--- config.mk ---
export PLATFORM = ihp-sg13g2
export DESIGN_NAME = md_sequencer
export DESIGN_NICKNAME = d
export VERILOG_FILES = /design/src/rtl/md_pkg.sv /design/src/rtl/md_addsub.sv /design/src/rtl/md_sequencer.sv
export SDC_FILE = /design/constraint.sdc
export NUM_CORES = 1
export LEC_CHECK = 0
export BUFFER_PORTS_ARGS = -buffer_cell sg13g2_buf_2
export CORE_MARGIN = 25
export CORE_UTILIZATION = 62
export DETAILED_ROUTE_END_ITERATION = 8
export PLACE_DENSITY_LB_ADDON = 0.05
export REMOVE_ABC_BUFFERS = 1
export SLEW_MARGIN = 20
export SYNTH_ARGS = -nofsm -noshare
export SYNTH_HDL_FRONTEND = slang
export SYNTH_SLANG_ARGS = --single-unit
--- constraint.sdc ---
create_clock -name clk -period 5 [get_ports clk]
set_input_delay 0.75 -clock clk [delete_from_list [all_inputs] [get_ports clk]]
set_output_delay 0.75 -clock clk [all_outputs]
set_load 0.05 [all_outputs]
--- src/rtl/md_pkg.sv ---
// Shared definitions for the multiply/divide sequencer: operation codes,
// FSM state encoding, default sizes and small opcode decode helpers.
package md_pkg;

  localparam int MD_WIDTH = 32;
  localparam int MD_ITER  = 32;

  localparam logic [2:0] MD_MULT  = 3'd0;
  localparam logic [2:0] MD_MULTU = 3'd1;
  localparam logic [2:0] MD_DIV   = 3'd2;
  localparam logic [2:0] MD_DIVU  = 3'd3;

  typedef enum logic [1:0] {
    S_IDLE = 2'd0,
    S_PREP = 2'd1,
    S_RUN  = 2'd2,
    S_FIX  = 2'd3
  } mdState_e;

  function automatic logic isValidOp(input logic [2:0] op);
    return op <= MD_DIVU;
  endfunction

  function automatic logic isSignedOp(input logic [2:0] op);
    return (op == MD_MULT) || (op == MD_DIV);
  endfunction

  function automatic logic isDivOp(input logic [2:0] op);
    return (op == MD_DIV) || (op == MD_DIVU);
  endfunction

endpackage

--- src/rtl/md_addsub.sv ---
// WIDTH+1-bit adder/subtractor shared by the multiply and divide loops.
// borrow is meaningful only when sub=1 and means a < b.
module md_addsub import md_pkg::*; #(
  parameter int WIDTH = MD_WIDTH
) (
  input  logic [WIDTH:0] a,
  input  logic [WIDTH:0] b,
  input  logic           sub,
  output logic [WIDTH:0] sum,
  output logic           borrow
);

  logic [WIDTH+1:0] full;

  // Two's-complement subtract as a + ~b + 1; carry-out low means borrow.
  always_comb begin
    full   = {1'b0, a} + {1'b0, (sub ? ~b : b)} + {{(WIDTH+1){1'b0}}, sub};
    sum    = full[WIDTH:0];
    borrow = sub & ~full[WIDTH+1];
  end

endmodule

--- src/rtl/md_sequencer.sv ---
// Iterative multiply/divide unit for the E stage. Owns HI/LO, runs a radix-2
// shift-add multiply or restoring divide over one shared adder, and services
// mthi/mtlo while idle.
//
// Handshake: start is a one-cycle request accepted only in IDLE with a valid
// MDOp; busy rises on the accepting edge and falls on the edge that writes
// HI/LO, so a request is in flight exactly while busy=1. Requests and
// mthi/mtlo seen while busy are ignored.
module md_sequencer import md_pkg::*; #(
  parameter int WIDTH = MD_WIDTH,
  parameter int ITER  = MD_ITER
) (
  input  logic             clk,
  input  logic             reset,
  input  logic             start,
  input  logic [2:0]       MDOp,
  input  logic [WIDTH-1:0] A,
  input  logic [WIDTH-1:0] B,
  input  logic [WIDTH-1:0] WD,
  input  logic             mthi,
  input  logic             mtlo,
  output logic             busy,
  output logic [WIDTH-1:0] hi,
  output logic [WIDTH-1:0] lo
);

  localparam int CW = (ITER > 1) ? $clog2(ITER) : 1;

  mdState_e           state, nextState;
  logic [CW-1:0]      count;
  logic [2*WIDTH-1:0] acc;        // {rem / product high, quotient / product low}
  logic [WIDTH-1:0]   opA, opB;   // raw operands at start, magnitudes after PREP
  logic               opSigned, opDiv;
  logic               negRes, negRem, divZero;

  logic [WIDTH:0]     addA, addB, addSum;
  logic               addSub, addBorrow;
  logic [2*WIDTH-1:0] fixProd;
  logic [WIDTH-1:0]   fixQuo, fixRem;
  logic               ioWrite;

  md_addsub #(.WIDTH(WIDTH)) uAddSub (
    .a      (addA),
    .b      (addB),
    .sub    (addSub),
    .sum    (addSum),
    .borrow (addBorrow)
  );

  // State register.
  always_ff @(posedge clk or posedge reset) begin
    if (reset) state <= S_IDLE;
    else       state <= nextState;
  end

  // Next-state logic and the idle-only mthi/mtlo enable.
  always_comb begin
    nextState = state;
    ioWrite   = 1'b0;
    case (state)
      S_IDLE: begin
        ioWrite = !start;
        if (start && isValidOp(MDOp)) nextState = S_PREP;
      end
      S_PREP: nextState = S_RUN;
      S_RUN:  if (count == CW'(ITER - 1)) nextState = S_FIX;
      S_FIX:  nextState = S_IDLE;
      default: nextState = S_IDLE;
    endcase
  end

  // Adder operands: conditional add of the multiplicand, or trial subtract of
  // the divisor from the remainder shifted left by one dividend bit.
  always_comb begin
    if (opDiv) begin
      addA   = acc[2*WIDTH-1:WIDTH-1];
      addB   = {1'b0, opB};
      addSub = 1'b1;
    end else begin
      addA   = {1'b0, acc[2*WIDTH-1:WIDTH]};
      addB   = acc[0] ? {1'b0, opB} : '0;
      addSub = 1'b0;
    end
  end

  // Sign correction applied to the magnitude results in FIX.
  always_comb begin
    fixProd = negRes ? -acc : acc;
    fixQuo  = negRes ? -acc[WIDTH-1:0] : acc[WIDTH-1:0];
    fixRem  = negRem ? -acc[2*WIDTH-1:WIDTH] : acc[2*WIDTH-1:WIDTH];
  end

  // Datapath: operand capture, iteration, result write-back and mthi/mtlo.
  always_ff @(posedge clk or posedge reset) begin
    if (reset) begin
      busy     <= 1'b0;
      hi       <= '0;
      lo       <= '0;
      count    <= '0;
      acc      <= '0;
      opA      <= '0;
      opB      <= '0;
      opSigned <= 1'b0;
      opDiv    <= 1'b0;
      negRes   <= 1'b0;
      negRem   <= 1'b0;
      divZero  <= 1'b0;
    end else begin
      busy <= (nextState != S_IDLE);
      case (state)
        S_IDLE: begin
          if (nextState == S_PREP) begin
            opA      <= A;
            opB      <= B;
            opSigned <= isSignedOp(MDOp);
            opDiv    <= isDivOp(MDOp);
          end else if (ioWrite) begin
            if (mthi) hi <= WD;
            if (mtlo) lo <= WD;
          end
        end
        S_PREP: begin
          acc     <= {{WIDTH{1'b0}}, ((opSigned && opA[WIDTH-1]) ? -opA : opA)};
          opB     <= (opSigned && opB[WIDTH-1]) ? -opB : opB;
          negRes  <= opSigned && (opA[WIDTH-1] ^ opB[WIDTH-1]);
          negRem  <= opSigned && opA[WIDTH-1];
          divZero <= (opB == '0);
          count   <= '0;
        end
        S_RUN: begin
          if (opDiv)
            acc <= {(addBorrow ? acc[2*WIDTH-2:WIDTH-1] : addSum[WIDTH-1:0]),
                    acc[WIDTH-2:0], ~addBorrow};
          else
            acc <= {addSum, acc[WIDTH-1:1]};
          count <= count + CW'(1);
        end
        S_FIX: begin
          if (!opDiv) begin
            {hi, lo} <= fixProd;
          end else if (!divZero) begin
            lo <= fixQuo;
            hi <= fixRem;
          end
        end
        default: ;
      endcase
    end
  end

endmodule

==> flow_summary_export.csv, run 1 <==
group,metric,value,unit
outcome,outcome,"finished, final reports clean",
clocking,postCtsHoldBufs,0,
synth,synth_most_common_cell,"o21ai_1",
timing,worstMarginPinSlew,0.4564,ns
power_and_ir_drop,p_leak,1158,nW
detailed_routing,ant_nets,0,
global_route,grt_pass1_wl,109.0,mm
power_and_ir_drop,power.internal,5.934,mW
setup_path,cp_max_fo,8,
floorplanning,dieArea,73350,µm²
setup_path,crit_path_max_incr_delay,0.40,ns
detailed_routing,drc,0,
floorplanning,die_w,270.8,µm
detailed_routing,num_vias,16820,
global_route,antenna_found_initial,0,
clocking,clkSinkCount,205,
power_and_ir_drop,vdd_drop_max,0.01061,V
clocking,cts_buffers,31,
setup_path,cp.required,5.19,ns
clocking,post-cts-setup-buffer-count,0,
clocking,cts.repair.resized,0,
timing,finalSetupTns,0,ns
synth,synthFlopType,"dfrbpq_1",
synth,synth.top_cell.area_share,33.22,%
clocking,root_buffer,"buf_8",
layout,nets,2596,
setup_path,crit_buf_inv,7,
synth,ys_seq_elements,205,
setup_path,worstPathCellList,"buf_1 > buf_1 > buf_1 > buf_1 > and2_1 > nor3_1 > a221oi_1 > nor4_1 > a221oi_1 > a21oi_2 > a221oi_1 > o21ai_1 > nand4_1 > nand4_1 > buf_1 > buf_1 > buf_1 > mux2_1 > nand2_1 > nand2_1",
setup_path,reg2regPathDepth,20,
layout,drive_gt1_share,8.744,%
power_and_ir_drop,power_density,308.8,nW/µm²
clocking,cts_tree,"done",
floorplanning,placementRows,58,
power_and_ir_drop,pwr-share-seq,38.2,%
synth,yosys-top-cells-count,"o21ai_1 (375), nand2_1 (326), buf_1 (248), dfrbpq_1 (205), a21oi_1 (158)",
power_and_ir_drop,clkPwrFrac,14.0,%
placement,dp_hpwl,56.70,mm
run,maxCapViolations,0,
setup_path,setup.worst_path.end_class,"flop",
setup_path,cp-start-kind,"flop",
clocking,cts_max_level,2,
floorplanning,coreArea,48300,µm²
clocking,clk_pin_slew,0.03,ns
worst_hold_path,whs_path_depth,2,
worst_hold_path,hold_class,"reg -> reg",
layout,syn2layout_area_growth,7.279,%
global_route,overflow,0,
timing,clock_skew,0.01321,ns
clocking,insertion_delay,0.31,ns
synth,ys_warn_count,1,
timing,timing.hold.ws,0.2825,ns
placement,gp_congestion,0.5648,
power_and_ir_drop,sw_frac_of_total,40.75,%
synth,synth_cell_types,35,
setup_path,path_depth,20,
timing,drv_fanout,0,
layout,multi_input_area,17060,µm²
synth,synth_largest_area_cell,"dfrbpq_1",
power_and_ir_drop,power.combinational.fraction,47.9,%
setup_path,cpMaxStageDelayCell,"a221oi_1",
global_route,grt_pass1_vias,16220,
detailed_routing,viasPerCell,6.746,
floorplanning,die_y,270.8,µm
floorplanning,initial_core_util,62.60,%
detailed_routing,first_pass_iters,5,
clocking,clockBufferDepth,3,
timing,post-route-min-period,3.695,ns
synth,synth-seq-area-share,33.22,%
timing,setup_violations,0,
setup_path,crit_path_frequent_cell,"buf_1",
timing,finalWorstSetupSlack,1.305,ns
layout,fill_cells,2556,
power_and_ir_drop,netSwitchingPower,4.082,mW
synth,synthCells,2342,
placement,port_buffers,168,
floorplanning,taps,0,
detailed_routing,drt-total-wl,70.29,mm
placement,pre_cts_ws,1.341,ns
timing,hold_violations,0,
global_route,track_usage,12.30,%
timing,rsz0062_at_grt,"false",
detailed_routing,drt_iter0_markers,1163,
power_and_ir_drop,total_power,10.02,mW
detailed_routing,wl_per_cell,28.19,µm
layout,register_area,10040,µm²
setup_path,crit_type,"reg -> reg",
setup_path,path_delay_family,"buffers and inverters",
synth,syn_area,30240,µm²
global_route,grt_max_degree,9,
timing,relSlewSlack,81.80,%
layout,insertedDiodeCount,0,
synth,synthTopCellsByArea,"dfrbpq_1 (33%), o21ai_1 (11%), nand2_1 (7.8%)",
timing,fmax,270.7,MHz
timing,period_share,73.89,%
setup_path,cp.arrival,3.89,ns
timing,report.final.slew_viol_count,0,
floorplanning,pin_count,169,
synth,postSynthAreaPerCell,12.91,µm²
[cell type report]
cell class	instances	share of cell area, %
Clock buffer	34	4.352
Inverter	81	1.370
Multi-Input combinational cell	1736	52.60
Sequential cell	205	30.96
Timing Repair Buffer	437	10.72
[cells in the final DEF (no fill, tap or decap), types with 73 or more instances in the layout]
cell,Yosys,layout
nor2_1,133,133
inv_1,79,79
buf_2,44,168
nand3_1,87,87
nand2_1,326,326
buf_1,248,269
o21ai_1,375,375
dfrbpq_1,205,205
a21oi_1,158,158
xnor2_1,75,75
a22oi_1,73,73
[sequential cells by signal, indices dropped and copies added (netlist names)]
register and cells:
acc 64, hi 32, lo 32, opA 32, opB 32, count 5, state 2, busy 1
divZero 1, negRem 1, negRes 1, opDiv 1, opSigned 1
[tightest hold or removal path: cells and delay by family, from the launching register on]
family | cells | cell delay [ns]
AO/OA/AOI/OAI | 1 | 0.04
flip-flops | 1 | 0.17
AND/OR/NAND/NOR | 1 | 0.04
[worst paths after layout]
path                         from  endpoint  slack [ns]
max in group asynchronous   reset     lo[8]        3.00
max                         opDiv   acc[47]        1.31
min in group asynchronous   reset   opB[31]        1.02
max reg2reg                 opDiv   acc[47]        1.31
min reg2reg                lo[13]    lo[13]        0.28
min                        lo[13]    lo[13]        0.28
[power groups by stage]
stage	Clock [mW]	Combinational, mW	Sequential [mW]
6_report	1.40	4.80	3.82
5_1_grt	1.46	5.26	3.90
4_1_cts	1.40	4.75	3.82
3_5_place_dp	0	4.71	3.83
3_3_place_gp	0	4.63	3.81
2_1_floorplan	0	2.84	4.34
[stage by stage]
step           area (µm²)  std cells  util, %
6_report            32440       2493    67.16
3_5_place_dp        31030       2459    64.23
2_1_floorplan       27550       2022        -
3_3_place_gp        31030       2459    64.23
5_1_grt             32440       2493    67.16
4_1_cts             32440       2493    67.16
[logic make-up after synthesis]
kind of cell | synth area share (%)
AND/OR/NAND/NOR | 23.78
AO/OA/AOI/OAI | 22.54
buffers and inverters | 10.36
flip-flops | 33.22
XOR/XNOR | 6.145
multiplexers | 3.961
[layer usage]
metal	track usage [%]	up-vias	wire, µm
Metal1	-	8374	-
Metal2	30.99	7855	36060
Metal3	19.33	581	30850
Metal4	0.06475	8	3296
Metal5	0	-	81
Note: power is estimated with default switching activity, not from simulation.
==> run 2, diff against run 1 <==
==> constraint.sdc (replaced) <==
create_clock -name clk -period 3.4 [get_ports clk]
set_input_delay 0.51 -clock clk [delete_from_list [all_inputs] [get_ports clk]]
set_output_delay 0.51 -clock clk [all_outputs]
set_load 0.05 [all_outputs]
==> run 2 against run 1 <==
  * Die area unchanged
  * Sequential share of layout area is 0.097 points lower
  * Non-clock buffer count is 12 higher
  * Register-to-register slack lost 1.1 ns
  * Worst setup slack got worse by 1.1 ns
  * Clock power increased by 47%
  * Design area rose by 0.31%
==> flow_summary_export.csv, run 2 (synthesis gave the netlist of run 1 again) <==
group,metric,value,unit
layout,largest_reg_flops,64,
layout,syn2layout_area_growth,7.615,%
outcome,outcome,"finished, final reports clean",
clocking,insertion_delay,0.31,ns
floorplanning,taps,0,
placement,pre_cts_ws,0.3227,ns
floorplanning,coreArea,48300,µm²
timing,fmax,317.4,MHz
timing,report.final.slew_viol_count,0,
layout,final_cell_mix,"o21ai_1 (375), nand2_1 (326), buf_1 (276)",
power_and_ir_drop,power_density,454.9,nW/µm²
floorplanning,initial_core_util,62.60,%
worst_hold_path,hold_class,"reg -> reg",
timing,timing.hold.ws,0.2835,ns
setup_path,reg2regPathDepth,19,
clocking,clkSinkCount,205,
clocking,cts_tree,"done",
setup_path,cp.required,3.58,ns
global_route,grt_pass1_vias,16260,
global_route,grt_max_degree,9,
setup_path,worstPathCellList,"buf_1 > buf_1 > buf_1 > buf_1 > nand3b_1 > o21ai_1 > nor2_1 > a221oi_1 > nor2_1 > a21oi_2 > a221oi_1 > o21ai_1 > nand4_1 > nand4_1 > buf_2 > buf_1 > mux2_1 > nand2_1 > nand2_1",
clocking,clockBufferDepth,3,
worst_hold_path,hp-start,"lo[10]",
timing,period_share,92.65,%
detailed_routing,drc,0,
layout,layout.cells.most_common,"o21ai_1",
placement,gp_congestion,0.5589,
global_route,antenna_found_initial,0,
layout,top_register,"acc",
setup_path,r2r-end,"acc[39]",
layout,register_area,10040,µm²
timing,worstMarginPinSlew,0.5968,ns
detailed_routing,metal2_length,36.01,mm
timing,relSlewSlack,76.20,%
setup_path,reg2reg_from,"opDiv",
power_and_ir_drop,p_leak,1146,nW
setup_path,cp_max_fo,8,
detailed_routing,num_vias,17100,
timing,setup_violations,0,
timing,finalWorstSetupSlack,0.2499,ns
detailed_routing,viasPerCell,6.826,
clocking,cts_buffers,31,
timing,rsz0062_at_grt,"false",
run,maxCapViolations,0,
global_route,track_usage,12.47,%
setup_path,cp-start-kind,"flop",
floorplanning,die_w,270.8,µm
worst_hold_path,holdPathEnd,"lo[10]",
setup_path,crit_type,"reg -> reg",
timing,clock_skew,0.01190,ns
detailed_routing,drt_iter0_markers,1295,
global_route,overflow,0,
timing,post-route-min-period,3.150,ns
setup_path,setup.worst_path.end_class,"flop",
worst_hold_path,whs_path_depth,2,
detailed_routing,wl_per_cell,28.76,µm
detailed_routing,first_pass_iters,5,
timing,drv_fanout,0,
clocking,cts.repair.resized,0,
detailed_routing,drt-total-wl,72.04,mm
layout,fill_cells,2574,
setup_path,r2r_setup_slack,0.25,ns
setup_path,crit_path_frequent_cell,"buf_1",
timing,hold_violations,0,
clocking,cts_max_level,2,
setup_path,cpMaxStageDelayCell,"o21ai_1",
global_route,grt_pass1_wl,109.8,mm
setup_path,crit_path_max_incr_delay,0.23,ns
detailed_routing,route.metal3.wl,32.30,mm
detailed_routing,ant_nets,0,
layout,insertedDiodeCount,0,
clocking,root_buffer,"buf_8",
placement,placed_area,31110,µm²
placement,port_buffers,168,
detailed_routing,metal4WireLength,3.721,mm
layout,nets,2608,
layout,multi_input_area,17060,µm²
floorplanning,die_y,270.8,µm
placement,dp_hpwl,57.93,mm
clocking,clk_pin_slew,0.03,ns
layout,drive_gt1_share,8.902,%
floorplanning,pin_count,169,
floorplanning,placementRows,58,
power_and_ir_drop,vdd_drop_max,0.01167,V
setup_path,cp.arrival,3.33,ns
floorplanning,dieArea,73350,µm²
layout,design_area,32540,µm²
run 2: worst max path at each step:
stage / cells past startpoint / to / startpoint / slack, ns
after global placement: 18 / acc[34] / acc[0] / 0.48
after floorplan: 13 / acc[50] / opDiv / -2.31
final: 19 / acc[39] / opDiv / 0.25
after detailed placement: 19 / acc[34] / opDiv / 0.32
after CTS: 19 / acc[39] / opDiv / 0.29
after global routing: 19 / acc[39] / opDiv / 0.05
run 2: per-layer routing:
layer	up-vias	part of all wire (%)	track usage (%)
Metal5	-	0.014	0
Metal4	6	5.2	0.05298
Metal3	626	45	20.01
Metal2	8072	50	30.91
Metal1	8395	-	-
run 2: what timing repair did:
action,CTS,global route
hold buffers,0,0
endpoints found under the setup margin,0,6
endpoints found under the hold margin,0,0
setup buffers,0,2
run 2: final cells by class:
class | instances | share of cell area, %
clock buffer | 34 | 4.338
inverter | 81 | 1.366
multi-input combinational | 1736 | 52.44
sequential | 205 | 30.86
timing repair buffer | 449 | 11.00
run 2: critical path: cells and delay by family, from the launching register on:
kind	cells	cell delay, ns
flops	1	0.21
simple gates	7	0.69
mux	1	0.21
compound gates	5	0.93
buf+inv	6	0.96
run 2: where the power goes:
| group | total (mW) | internal [mW] | switching (mW) |
|---|---|---|---|
| Clock | 2.06 | 1.32 | 0.738 |
| Combinational | 7.12 | 2.63 | 4.48 |
| Sequential | 5.63 | 4.80 | 0.833 |
run 2: metrics by stage:
| stage | TNS, ns | power [mW] | util [%] | instances |
|---|---|---|---|---|
| after floorplan | -297.19 | 10.56 | - | 2022 |
| after global placement | 0 | 12.46 | 64.41 | 2469 |
| after detailed placement | 0 | 12.60 | 64.41 | 2469 |
| after CTS | 0 | 14.70 | 67.34 | 2503 |
| after global routing | 0 | 15.64 | 67.37 | 2505 |
| final | 0 | 14.80 | 67.37 | 2505 |
